`config.mk`:
```
export PLATFORM = ihp-sg13g2
export DESIGN_NAME = alu_arbiter
export DESIGN_NICKNAME = d
export VERILOG_FILES = /design/src/rtl/alu_arbiter_pkg.sv /design/src/rtl/alu_arbiter_alu.sv /design/src/rtl/alu_arbiter.sv
export SDC_FILE = /design/constraint.sdc
export NUM_CORES = 1
export LEC_CHECK = 0
export BUFFER_PORTS_ARGS = -buffer_cell sg13g2_buf_4
export CORE_MARGIN = 22
export CORE_UTILIZATION = 61
export CTS_CLUSTER_SIZE = 7
export DETAILED_ROUTE_END_ITERATION = 10
export PLACE_DENSITY = 0.77
export SLEW_MARGIN = 20
export SYNTH_ARGS = -nofsm -noshare
export SYNTH_HDL_FRONTEND = slang
export SYNTH_SLANG_ARGS = --single-unit
```
`constraint.sdc`:
```
create_clock -name clk -period 5.2 [get_ports clk]
set_input_delay 1.56 -clock clk [delete_from_list [all_inputs] [get_ports clk]]
set_output_delay 1.56 -clock clk [all_outputs]
set_load 0.01 [all_outputs]
```
`src/rtl/alu_arbiter_pkg.sv`:
```
// Shared definitions for the ALU arbiter: opcode map, FSM states, default width.
package alu_arbiter_pkg;

  localparam int unsigned DWIDTH_DEFAULT = 32;

  // ALU opcodes; 4'b1010..4'b1111 are unassigned and produce a zero result.
  localparam logic [3:0] OpAdd  = 4'b0000;
  localparam logic [3:0] OpSub  = 4'b0001;
  localparam logic [3:0] OpSll  = 4'b0010;
  localparam logic [3:0] OpSrl  = 4'b0011;
  localparam logic [3:0] OpSra  = 4'b0100;
  localparam logic [3:0] OpSlt  = 4'b0101;
  localparam logic [3:0] OpSltu = 4'b0110;
  localparam logic [3:0] OpXor  = 4'b0111;
  localparam logic [3:0] OpOr   = 4'b1000;
  localparam logic [3:0] OpAnd  = 4'b1001;

  typedef enum logic [0:0] {
    StIdle,
    StHold
  } arb_state_e;

endpackage

```
`src/rtl/alu_arbiter_alu.sv`:
```
// Purely combinational ALU shared by all requesters of the arbiter.
module alu_arbiter_alu
  import alu_arbiter_pkg::*;
#(
  parameter int unsigned DWIDTH = DWIDTH_DEFAULT
) (
  input  logic [DWIDTH-1:0] a,
  input  logic [DWIDTH-1:0] b,
  input  logic [3:0]        op,
  output logic [DWIDTH-1:0] result,
  output logic              zero
);

  localparam int unsigned ShW = (DWIDTH > 1) ? $clog2(DWIDTH) : 1;

  logic [ShW-1:0] shamt;
  logic           lt_s;
  logic           lt_u;

  assign shamt = b[ShW-1:0];
  assign lt_s  = $signed(a) < $signed(b);
  assign lt_u  = a < b;

  // Opcode decode; add/sub wrap naturally at DWIDTH bits.
  always_comb begin
    result = '0;
    case (op)
      OpAdd:   result = a + b;
      OpSub:   result = a - b;
      OpSll:   result = a << shamt;
      OpSrl:   result = a >> shamt;
      OpSra:   result = $unsigned($signed(a) >>> shamt);
      OpSlt:   result = {{(DWIDTH-1){1'b0}}, lt_s};
      OpSltu:  result = {{(DWIDTH-1){1'b0}}, lt_u};
      OpXor:   result = a ^ b;
      OpOr:    result = a | b;
      OpAnd:   result = a & b;
      default: result = '0;
    endcase
  end

  assign zero = (result == '0);

endmodule

```
`src/rtl/alu_arbiter.sv`:
```
// Round-robin arbiter time-sharing one ALU between NREQ requesters, one
// registered result held until its owner consumes it.
module alu_arbiter
  import alu_arbiter_pkg::*;
#(
  parameter int unsigned DWIDTH = DWIDTH_DEFAULT,
  parameter int unsigned NREQ   = 2
) (
  input  logic                        clk,
  input  logic                        reset_n,
  input  logic [NREQ-1:0]             req_valid,
  output logic [NREQ-1:0]             req_ready,
  input  logic [NREQ-1:0][DWIDTH-1:0] req_a,
  input  logic [NREQ-1:0][DWIDTH-1:0] req_b,
  input  logic [NREQ-1:0][3:0]        req_op,
  output logic [NREQ-1:0]             rsp_valid,
  input  logic [NREQ-1:0]             rsp_ready,
  output logic [DWIDTH-1:0]           rsp_result,
  output logic                        rsp_zero
);

  localparam int unsigned IdxW = (NREQ > 1) ? $clog2(NREQ) : 1;

  arb_state_e        state_q, state_d;
  logic [IdxW-1:0]   owner_q;
  logic [IdxW-1:0]   last_grant_q;
  logic [DWIDTH-1:0] result_q;
  logic              zero_q;

  logic              handshake;
  logic              accept;
  logic              grant_valid;
  logic [IdxW-1:0]   grant_idx;
  int unsigned       rr_idx;

  logic [DWIDTH-1:0] alu_result;
  logic              alu_zero;

  assign handshake   = (state_q == StHold) && rsp_ready[owner_q];
  assign accept      = (state_q == StIdle) || handshake;
  assign grant_valid = accept && (|req_valid);

  // Round-robin pick: search starts at the port after the last grant.
  always_comb begin
    grant_idx = '0;
    rr_idx    = 0;
    for (int unsigned i = NREQ; i >= 1; i--) begin
      rr_idx = (32'(last_grant_q) + i) % NREQ;
      if (req_valid[rr_idx]) begin
        grant_idx = IdxW'(rr_idx);
      end
    end
  end

  alu_arbiter_alu #(
    .DWIDTH(DWIDTH)
  ) u_alu (
    .a     (req_a[grant_idx]),
    .b     (req_b[grant_idx]),
    .op    (req_op[grant_idx]),
    .result(alu_result),
    .zero  (alu_zero)
  );

  // Next-state: stay in HOLD while the owner stalls, drop to IDLE when drained.
  always_comb begin
    state_d = state_q;
    if (grant_valid) begin
      state_d = StHold;
    end else if (accept) begin
      state_d = StIdle;
    end
  end

  // Outputs: ready pulses for the grantee, valid flags the owner while held.
  always_comb begin
    req_ready = '0;
    rsp_valid = '0;
    // Ready is gated by reset so it drops the moment reset asserts.
    if (grant_valid && reset_n) begin
      req_ready[grant_idx] = 1'b1;
    end
    if (state_q == StHold) begin
      rsp_valid[owner_q] = 1'b1;
    end
  end

  // State register.
  always_ff @(posedge clk or negedge reset_n) begin
    if (!reset_n) begin
      state_q <= StIdle;
    end else begin
      state_q <= state_d;
    end
  end

  // Result, owner and round-robin pointer capture on every grant.
  always_ff @(posedge clk or negedge reset_n) begin
    if (!reset_n) begin
      owner_q      <= '0;
      last_grant_q <= IdxW'(NREQ - 1);
      result_q     <= '0;
      zero_q       <= 1'b0;
    end else if (grant_valid) begin
      owner_q      <= grant_idx;
      last_grant_q <= grant_idx;
      result_q     <= alu_result;
      zero_q       <= alu_zero;
    end
  end

  assign rsp_result = result_q;
  assign rsp_zero   = zero_q;

endmodule

```
# Word level (Yosys, flattened, before mapping)

Cells that the tools add are included.

Bits in registers: 36
Output and inout bits: 37
Logic and storage cells: 66
Bits of input ports: 142

Equality and inequality tests: 9
$add $sub $neg: 4
Shift-type cells: 3
Bitwise gates (word level): 4
Reduce and logical (&&, ||, !) cells: 10
Multiplexer cells: 23
Magnitude comparators: 8

Operator list:

| operator                                                                     | number |
|---|---|
| 32-bit case mux with 10 select lines                                         | 1 |
| 32-bit 2-to-1 mux                                                            | 4 |
| 32-bit less-than comparator                                                  | 2 |
| 32-bit adder                                                                 | 1 |
| 32-bit AND                                                                   | 1 |
| 32-bit logical NOT                                                           | 1 |
| 32-bit bitwise OR                                                            | 1 |
| 32-bit by 5-bit left shift with 32-bit output                                | 1 |
| 32-bit by 5-bit >> shifter with 32-bit output                                | 1 |
| 32-bit by 5-bit >>> shifter with 32-bit output                               | 1 |
| 32-bit subtractor                                                            | 1 |
| 32-bit XOR                                                                   | 1 |
| 4-bit by 3-bit equality test with 1-bit output, second input constant        | 4 |
| 1-bit 2-to-1 mux                                                             | 12 |
| 4-bit by 2-bit equality test with 1-bit output, second input constant        | 2 |
| 4-bit equality test, second input constant                                   | 2 |
| 1-bit by 2-bit less-than comparator with 1-bit output, second input constant | 4 |
| 4-bit 2-to-1 mux                                                             | 2 |
| 1-bit logical AND                                                            | 5 |
| 4-bit by 1-bit equality test with 1-bit output, second input constant        | 1 |
| 4-bit logical NOT                                                            | 1 |
| 2-bit 2-to-1 mux                                                             | 2 |
| 1-bit adder, second input constant                                           | 2 |
| 1-bit demux with 1-bit select                                                | 2 |
| 5 further kinds                                                              | 6 |

# Logic depth before layout (Yosys ltp)

Gate-level depths: netlist of the first run.

Depth after elaboration: 10
Gate-level depth with buffers: 26
Mapped depth without buffers: 17

# Cells and area by module

Synthesis of the first run repeated with hierarchy kept, for this count alone.

Cells, all modules: 1668
Area, all modules: 20335.6 um2

Modules (own cells, without submodules):

| module          | area each (um2) | cells an instance | times used | sequential area each (um2) |
|---|---|---|---|---|
| alu_arbiter_alu | 16295.0         | 1497              | 1          | 0.0 |
| alu_arbiter     | 4040.6          | 171               | 1          | 1763.6 |

# Least setup slack after synthesis of the first run

No wires, ideal clock.

Path kind: in2out
Start: input port req_valid[0]
End: output port req_ready[1]
Cell stages on the path: 16
Buffers on the path: 12
Arrival time: 2.988 ns
Slack: 0.652 ns
Required time: 3.640 ns
Path through: buf_8 > nand2b_2 > buf_8 > nand2_1 > buf_4 > buf_8 > buf_8 > buf_8 > buf_4 > buf_4 > buf_4 > buf_4 > buf_2 > buf_2 > a21oi_1 > and2_1

Cells in the longest elaborated chain, start to end: 9
Elaborated cells between the ends (all ways): 15
Those cells by class: order compare (2); mux (9); reduce/logical (4)

RTL lines:

| item                                                                                                               | RTL line          | RTL |
|---|---|---|
| start, declared                                                                                                    | alu_arbiter.sv:11 | `input logic [NREQ-1:0] req_valid,` |
| 1-bit 2-to-1 mux (implied by the code) (2 in a row)                                                                | alu_arbiter.sv:49 | `if (req_valid[rr_idx]) begin` |
| 1-bit 2-to-1 mux (2 in a row)                                                                                      | alu_arbiter.sv:49 |  |
| 1-bit by 2-bit less-than comparator with 1-bit output (implied by the code) or 1-bit >= comparator (tied branches) | alu_arbiter.sv:81 | `req_ready[grant_idx] = 1'b1;` |
| 1-bit logical AND (implied by the code)                                                                            | alu_arbiter.sv:81 |  |
| 1-bit 2-to-1 mux (implied by the code)                                                                             | alu_arbiter.sv:81 |  |
| 1-bit demux with 1-bit select                                                                                      | alu_arbiter.sv:81 |  |
| 2-bit 2-to-1 mux *                                                                                                 | alu_arbiter.sv:80 | `if (grant_valid && reset_n) begin` |
| end, declared                                                                                                      | alu_arbiter.sv:12 | `output logic [NREQ-1:0] req_ready,` |

Mark *: on every way between the ends. The rest lies on a longest branch, timed or not. The select of a mux whose other input is x is not followed.

# Worst setup path in the final report of the first run

Start: input port req_valid[0]
End: register zero_q, in the netlist rsp_zero

Cells in the longest elaborated chain, start to end: 9
Elaborated cells between the ends (all ways): 36
Those cells by class: add/sub (2); order compare (2); eq/ne (9); shift (3); mux (13); bitwise (3); reduce/logical (4)

RTL lines:

| item                                                                         | RTL line              | RTL |
|---|---|---|
| 1-bit 2-to-1 mux (implied by the code) (2 in a row)                          | alu_arbiter.sv:49     |  |
| 1-bit 2-to-1 mux (2 in a row)                                                | alu_arbiter.sv:49     |  |
| 32-bit 2-to-1 mux (implied by the code) (tied with other cells) (2 in a row) | alu_arbiter.sv:58     | `.a (req_a[grant_idx]),` |
| 32-bit subtractor (tied with other cells)                                    | alu_arbiter_alu.sv:29 | `OpSub: result = a - b;` |
| 32-bit case mux with 10 select lines                                         | alu_arbiter_alu.sv:27 | `case (op)` |
| 32-bit logical NOT                                                           | alu_arbiter_alu.sv:42 | `assign zero = (result == '0);` |
| end signal, assigned                                                         | alu_arbiter.sv:108    | `zero_q <= alu_zero;` |
| end, declared                                                                | alu_arbiter.sv:28     | `logic zero_q;` |

Parallel ways exist; a longest one is shown, timed or not. The select of a mux whose other input is x is not followed.
A chain may end at the register's enable or synchronous reset.

==> results of run 1 <==
==> what timing repair did <==
item / in CTS / in global routing
setup endpoints to repair: 0 / 2
setup buffers: 0 / 2
hold buffers: 0 / 0
gates resized for setup: 0 / 1
==> stage by stage <==
stage	instances	utilization, %	area [µm²]	power, µW
CTS	2417	66.07	26750	3026
global route	2419	66.14	26780	3270
finish	2419	66.14	26780	3103
floorplan	2262	-	25020	2222
detailed placement	2404	65.49	26510	2812
global placement	2404	65.49	26510	2767
==> logic make-up after synthesis <==
logic type                after synthesis  share of synthesized area, %
muxes                                 152                         13.10
and+or+nand+nor                       921                         32.54
DFF                                    36                         7.049
AOI/OAI and AO/OA                     702                         29.00
xor gates and xnor gates               63                         3.655
buffers and inverters                 388                         14.66
==> path summary, 6_finish.rpt <==
| kind | from | to | cells after the start |
|---|---|---|---|
| hold / removal | rsp_result[22] | rsp_result[22] | 2 |
| max in group asynchronous | reset_n | rsp_zero | 4 |
| setup reg to reg | last_grant_q | rsp_zero | 20 |
| setup / recovery | req_valid[0] | rsp_zero | 21 |
| min in group asynchronous | reset_n | last_grant_q | 1 |
| hold reg to reg | rsp_result[22] | rsp_result[22] | 2 |
==> power groups by stage <==
stage | clock network, µW | logic (µW) | registers [µW]
global placement | 0 | 2180 | 589
CTS | 205 | 2230 | 590
global route | 216 | 2460 | 598
finish | 204 | 2310 | 588
detailed placement | 0 | 2220 | 591
floorplan | 0 | 1630 | 596
==> layer usage <==
layer,vias up,GRT usage [%]
Metal1,8363,-
Metal2,8467,39.69
Metal3,1542,26.45
Metal4,72,2.232
Metal5,-,0.3448
==> layout make-up <==
class	instances	share of cell area (%)
clock buffer	9	0.7928
timing repair buffer	471	18.07
multi-input combinational	1838	73.21
sequential	36	6.587
clock inverter	4	0.08132
inverter	61	1.260
==> synth_stat cells (26+ instances only) <==
library cell	number	area share (%)
nand2_1	232	6.7
nor2_1	157	4.6
a21o_1	69	3.5
buf_2	84	3.0
dfrbpq_1	36	7.0
xnor2_1	43	2.5
nand2b_1	50	1.8
buf_1	169	4.9
a21oi_1	244	8.8
nand4_1	36	1.6
buf_4	47	2.7
nor3_1	70	2.5
mux2_1	126	9.1
nor2b_1	80	2.9
inv_1	58	1.3
nand3_1	94	3.4
a221oi_1	92	5.3
buf_8	26	2.5
and2_1	77	2.8
a22oi_1	64	2.8
o21ai_1	229	8.3
mux4_1	26	4.0
==> state kept, by name, summed over array words and instances (netlist names) <==
register	flops
last_grant_q	1
rsp_result	32
owner_q	1
state_q	1
rsp_zero	1
==> worst max-delay path, delay by kind of cell <==
kind	cells	cell delay, ns
AND/OR/NAND/NOR	9	1.56
buffers and inverters	6	1.02
AO/OA/AOI/OAI	4	0.62
multiplexers	2	0.36
==> results.yml, run 1 <==
floorplanning:
  ioPinCount: 179
  die_y_um: 246.5
  dieArea_um2: 60770
  coreArea_um2: 40480
  rows: 53
  die_w_um: 246.5
  start_util_pct: 61.80
  nWellTaps: 0
sta:
  setup-tns-final_ns: 0
  relSlewSlack_pct: 77.54
  setup_viol: 0
  min_period_ns: 5.065
  tightest_slew_ns: 0.5631
  maxSlewViolCount: 0
  hold_ws_ns: 0.2833
  drv_fanout: 0
  skew_ns: 0.002809
  layout_setup_ws_ns: 0.1349
  fin_crit_sh_pct: 97.41
  fmax_ghz: 0.1974
  grt_setup_unrepaired: "false"
  hold_violations: 0
drt:
  wl_metal3_um: 36060
  wl_metal4_um: 10960
  drc: 0
  drtIter0Drc: 2320
  viasPerCell: 7.625
  drtPass1Iterations: 5
  wirelength_um: 80710
  wire_per_inst_um: 33.37
  ant_nets: 0
  metal2Wirelength_um: 32990
  highest_layer: "Metal5"
  dr_total_vias: 18444
power_and_ir_drop:
  swShare_pct: 47.37
  leakage_uw: 0.9962
  combPwrFrac_pct: 74.5
  clkPwrFrac_pct: 6.6
  vdd_ir_drop_max_mv: 4.163
  p_switching_uw: 1470
  p_per_area_nw_per_um2: 115.9
  p_int_uw: 1632
  seq_power_share_pct: 18.9
critical_path:
  cpMaxStageDelayCell: "a221oi_1"
  r2r_slack_ns: 1.36
  criticalPathCategory: "primary input to flop"
  worstPathMaxFanout: 8
  crit_chain: "buf_4 > nor2b_2 > buf_4 > buf_1 > o21ai_1 > nand2_1 > buf_2 > buf_1 > buf_1 > mux2_1 > mux2_1 > o21ai_1 > nand2b_1 > a221oi_1 > and4_1 > nand3_1 > nor4_2 > nand4_1 > or4_1 > or4_1 > o21ai_1"
  crit_arrival_ns: 5.10
  cp-start-kind: "primary input"
  worst_path_largest_cell_delay_ns: 0.33
  critPathCaptureType: "flop"
  cp_data_required_time_ns: 5.24
placement:
  dp_worst_setup_slack_ns: -0.02350
  hpwl_um: 68750
  io_buffers: 178
  globalplace.congestion: 0.6700
synth:
  synth-seq-cells: 36
  synthCells: 2262
  synth.net_count: 2404
  seq_area_frac_synth_pct: 7.049
  syn_area_um2: 25020
  syn_avg_cell_area_um2: 11.06
  yosysWarnings: 1
  ys_types: 41
  synth_ff_type: "dfrbpq_1"
global_route:
  grtUsageTotal_pct: 16.78
  grt_pass1_wl_um: 119700
  grt_pass1_vias: 16831
  antenna_found_initial: 0
  grt_max_degree: 9
  gr-total-overflow: 0
final_layout:
  nets: 2559
  drive_above_1_share_pct: 10.05
  multi_input_area_um2: 19600
  regArea_um2: 1764
  area_delta_synth_final_pct: 7.012
  final_cell_mix: "260 x buf_1, 244 x a21oi_1, 232 x nand2_1, 229 x o21ai_1, 180 x buf_4"
  final_common_cell: "buf_1"
  fillCellCount: 2254
  diodes: 0
clocking:
  clock_latency_ns: 0.17
  clk_pin_slew_worst_paths_ns: 0.02
  h-tree-depth: 3
  cts_buffers: 9
  cts_tree: "done"
  cts_sinks: 36
  clockBufferDepth: 2
  clk_root_buffer_cell: "buf_8"
hold_path:
  min_path_type: "flop to flop"
run_status:
  status: "complete, no violations"
job:
  drv_cap: 0
Power figures use the tool's default switching activity.
==> inputs of run 2 (changes only) <==
PLACE_DENSITY = 0.82   (was 0.77)
==> run 2 against run 1 <==
Effect of this change: sequential power barely moved; global-route usage is essentially flat; sequential share of layout area hardly changed; highest routed layer unchanged; hold slack gained 0.0023 ns; sequential cell count did not move; largest cell class unchanged; critical endpoint unchanged; power rose by 0.22%.
==> results.yml, run 2 (synthesis gave the netlist of run 1 again) <==
run_status:
  status: "complete, no violations"
placement:
  placed_cells: 2409
  io_buffers: 178
  hpwl_um: 68830
  globalplace.congestion: 0.6710
  placed_cell_area_um2: 26570
floorplanning:
  ioPinCount: 179
  die_y_um: 246.5
  coreArea_um2: 40480
  dieArea_um2: 60770
  nWellTaps: 0
  start_util_pct: 61.80
  rows: 53
  die_w_um: 246.5
hold_path:
  min_path_type: "flop to flop"
  hp-start: "rsp_result[12]"
  whs_path_depth: 2
  min_to: "rsp_result[12]"
clocking:
  clk_root_buffer_cell: "buf_8"
  cts_buffers: 9
  ctsResizeCount: 0
  clockBufferDepth: 2
  cts_tree: "done"
  clk_pin_slew_worst_paths_ns: 0.03
  cts_setup_buffers: 0
  h-tree-depth: 3
  postCtsHoldBufs: 0
  cts_sinks: 36
  clock_latency_ns: 0.17
critical_path:
  cp_data_required_time_ns: 5.24
  crit_arrival_ns: 5.06
  criticalPathCategory: "primary input to flop"
  r2r-end: "rsp_zero"
  reg2reg_depth: 21
  r2r_start: "last_grant_q"
  worstPathMaxFanout: 8
  r2r_slack_ns: 1.36
  cp-start-kind: "primary input"
  critPathCaptureType: "flop"
job:
  drv_cap: 0
power_and_ir_drop:
  leakage_uw: 0.9837
  swShare_pct: 47.46
  p_int_uw: 1633
  combPwrFrac_pct: 74.5
  p_switching_uw: 1476
  p_per_area_nw_per_um2: 115.9
  clkPwrFrac_pct: 6.5
  totalPowerFinal_uw: 3110
  seq_power_share_pct: 19.0
  vdd_ir_drop_max_mv: 2.622
drt:
  dr_total_vias: 18673
  drtIter0Drc: 2379
  wire_per_inst_um: 33.26
  drc: 0
  wl_metal4_um: 12960
  viasPerCell: 7.700
  metal2Wirelength_um: 31610
  ant_nets: 0
  wirelength_um: 80670
  drtPass1Iterations: 5
  wl_metal3_um: 35320
  highest_layer: "Metal5"
sta:
  fmax_ghz: 0.1991
  hold_violations: 0
  skew_ns: 0.003769
  relSlewSlack_pct: 77.01
  fin_crit_sh_pct: 96.60
  min_period_ns: 5.023
  tightest_slew_ns: 0.5765
  drv_fanout: 0
  setup_viol: 0
  grt_setup_unrepaired: "false"
  setup-tns-final_ns: 0
  maxSlewViolCount: 0
final_layout:
  nets: 2565
  largest_register_ffs: 32
  final_common_cell: "buf_1"
  fin_area_um2: 26830
  final_cell_mix: "257 x buf_1, 244 x a21oi_1, 232 x nand2_1, 229 x o21ai_1, 181 x buf_4"
  drive_above_1_share_pct: 10.35
  diodes: 0
  final-instance-count-excl-fill: 2425
  area_delta_synth_final_pct: 7.230
global_route:
  gr-total-overflow: 0
  grt_pass1_wl_um: 120100
  antenna_found_initial: 0
  grt_pass1_vias: 16810
  grt_max_degree: 9
  grtUsageTotal_pct: 16.81
==> run 2: cell count changes in the layout (fill, tap and decap cells not counted) <==
cell    delta
buf_1      -3
buf_2      +8
buf_4      +1
nor4_1     +1
nor4_2     -1
==> run 2: critical path: stages <==
cell      delay [ns]
buf_4           0.08
nor2b_2         0.10
buf_2           0.13
o21ai_1         0.30
nand2_1         0.21
buf_1           0.18
buf_1           0.20
nand2_1         0.09
nand2_1         0.07
mux2_1          0.13
nand2_1         0.04
a21oi_1         0.14
a221oi_1        0.28
and4_1          0.24
and4_1          0.23
nand3_1         0.11
nor4_1          0.16
buf_2           0.14
nand4_1         0.17
or4_1           0.23
or4_1           0.19
o21ai_1         0.10
==> run 2: area by class of cell <==
type | instances | area (µm²)
clock buffer | 9 | 212.3
clock inverter | 4 | 21.77
fill | 2301 | 13660
inverter | 61 | 337.5
multi-input combinational | 1838 | 19590
sequential | 36 | 1764
timing repair buffer | 477 | 4904
==> run 2: per-stage QoR <==
step	setup WS [ns]	util (%)	hold slack, ns
floorplan	0.6519	-	0.2872
global placement	0.1811	65.64	0.2772
detailed placement	0.06491	65.64	0.2784
CTS	0.2428	66.22	0.2868
global route	0.01364	66.27	0.2992
finish	0.1766	66.27	0.2856
==> run 2: power groups by stage <==
stage | registers, µW | clock network (µW) | logic (µW)
finish | 590 | 203 | 2320
global route | 601 | 216 | 2460
CTS | 592 | 205 | 2230
detailed placement | 593 | 0 | 2220
global placement | 588 | 0 | 2170
floorplan | 596 | 0 | 1630
==> run 2: layer usage <==
metal | track usage [%] | vias to the layer above
Metal1 | - | 8366
Metal2 | 39.36 | 8403
Metal3 | 26.19 | 1791
Metal4 | 3.308 | 113
Metal5 | 0.1131 | -
==> run 2: how the worst max path moves through the flow <==
stage | startpoint | to | slack [ns] | depth (start not counted)
finish | req_valid[0] | rsp_zero | 0.18 | 22
global route | req_valid[0] | rsp_zero | 0.01 | 22
CTS | req_valid[1] | rsp_zero | 0.24 | 22
detailed placement | req_valid[1] | rsp_zero | 0.06 | 22
global placement | req_valid[1] | rsp_zero | 0.18 | 22
floorplan | req_valid[0] | req_ready[1] | 0.65 | 16
==> inputs of run 3 (changes only) <==
PLACE_DENSITY = 0.89   (was 0.82)
==> run 3 against run 2 <==
Effect of this change: maximum frequency fell by 1.0%; sequential power barely moved; sequential share of layout area barely moved; critical path type unchanged; largest cell class unchanged; largest power group unchanged; highest routed layer unchanged.
==> results.yml, run 3 (synthesis gave the netlist of run 1 again) <==
clocking:
  clk_pin_slew_worst_paths_ns: 0.02
  clockBufferDepth: 2
  ctsResizeCount: 0
  cts_sinks: 36
  postCtsHoldBufs: 0
  cts_setup_buffers: 0
  cts_buffers: 9
  clk_root_buffer_cell: "buf_8"
  clock_latency_ns: 0.17
  cts_tree: "done"
  h-tree-depth: 3
floorplanning:
  rows: 53
  die_w_um: 246.5
  start_util_pct: 61.80
  ioPinCount: 179
  nWellTaps: 0
  dieArea_um2: 60770
  die_y_um: 246.5
  coreArea_um2: 40480
critical_path:
  crit_arrival_ns: 5.12
  path_buf_inv: 5
  worst_path_largest_cell_delay_ns: 0.26
  cpMaxStageDelayCell: "nor4_1"
  cp_data_required_time_ns: 5.24
  worstPathMaxFanout: 8
  critPathCaptureType: "flop"
  crit_family: "simple AND/OR/NAND/NOR gates"
  crit_chain: "buf_4 > nor2b_2 > buf_1 > o21ai_1 > nand2_1 > buf_2 > buf_2 > buf_1 > o21ai_1 > mux2_1 > mux2_1 > a21oi_1 > a22oi_1 > a221oi_1 > nand4_1 > nor4_1 > nand4_1 > or4_1 > or4_1 > o21ai_1"
  cp-start-kind: "primary input"
  criticalPathCategory: "primary input to flop"
  crit_top_cell: "o21ai_1"
global_route:
  grt_pass1_vias: 17054
  antenna_found_initial: 0
  grt_max_degree: 9
  grtUsageTotal_pct: 16.84
  grt_pass1_wl_um: 120900
  gr-total-overflow: 0
drt:
  viasPerCell: 7.857
  ant_nets: 0
  wire_per_inst_um: 33.41
  drtIter0Drc: 2288
  drc: 0
  wirelength_um: 80620
  drtPass1Iterations: 5
  dr_total_vias: 18958
sta:
  skew_ns: 0.004466
  hold_violations: 0
  setup_viol: 0
  relSlewSlack_pct: 74.20
  fin_crit_sh_pct: 97.62
  min_period_ns: 5.076
  grt_setup_unrepaired: "false"
  drv_fanout: 0
  maxSlewViolCount: 0
  tightest_slew_ns: 0.6469
  setup-tns-final_ns: 0
  fmax_ghz: 0.1970
placement:
  hpwl_um: 68810
  io_buffers: 178
  globalplace.congestion: 0.6840
  placed_cells: 2400
final_layout:
  diodes: 0
  final_common_cell: "buf_1"
  area_delta_synth_final_pct: 6.606
  nets: 2553
  drive_above_1_share_pct: 9.822
  final_cell_mix: "259 x buf_1, 244 x a21oi_1, 232 x nand2_1, 229 x o21ai_1, 181 x buf_4"
  final-instance-count-excl-fill: 2413
  largest_register_ffs: 32
job:
  drv_cap: 0
power_and_ir_drop:
  leakage_uw: 1.020
  vdd_ir_drop_max_mv: 4.495
  p_per_area_nw_per_um2: 116.7
hold_path:
  min_path_type: "flop to flop"
run_status:
  status: "complete, no violations"
## run 3: cell types whose count changed in the layout (fill, tap and decap cells not counted)
cell   previous run  this run
buf_2            35        24
buf_8            13        10
buf_1           257       259
## run 3: power breakdown
group / switching (µW) / internal, µW
registers: 50.5 / 540
clock network: 76.6 / 129
logic: 1360 / 954
## run 3: worst paths after layout
check / cells after the start / slack [ns] / start / to
max reg2reg: 19 / 1.38 / last_grant_q / rsp_result[31]
max: 20 / 0.12 / req_valid[0] / rsp_zero
min in group asynchronous: 1 / 1.58 / reset_n / last_grant_q
min reg2reg: 2 / 0.29 / rsp_result[21] / rsp_result[21]
min: 2 / 0.29 / rsp_result[21] / rsp_result[21]
max in group asynchronous: 5 / 2.61 / reset_n / rsp_result[30]
## run 3: tightest hold or removal path, stage by stage (launching register included)
cell and delay [ns]:
dfrbpq_1 0.18, nand2_1 0.04, o21ai_1 0.04
## run 3: cell type report
| cell class | instances | area, µm² |
|---|---|---|
| Multi-Input combinational cell | 1838 | 19590 |
| Fill cell | 2170 | 13810 |
| Timing Repair Buffer | 465 | 4748 |
| Sequential cell | 36 | 1764 |
| Inverter | 61 | 337.5 |
| Clock buffer | 9 | 212.3 |
| Clock inverter | 4 | 21.77 |
## run 3: through the flow
| stage | power (µW) | worst slack, ns | util [%] | hold slack (ns) | area [µm²] |
|---|---|---|---|---|---|
| after floorplan | 2222 | 0.6519 | - | 0.2872 | 25020 |
| after global placement | 2738 | 0.1040 | 65.31 | 0.2769 | 26440 |
| after detailed placement | 2814 | 0.05630 | 65.31 | 0.2787 | 26440 |
| after CTS | 3027 | 0.2277 | 65.89 | 0.2870 | 26670 |
| after global routing | 3271 | 0.004105 | 65.89 | 0.3002 | 26670 |
| final | 3112 | 0.1238 | 65.89 | 0.2855 | 26670 |
## run 3: metal layers
layer	up-vias	GRT usage, %	wire [µm]
Metal1	8346	-	-
Metal2	8391	39.92	31540
Metal3	2067	25.78	34010
Metal4	154	3.251	13680
Metal5	-	0.2487	1394
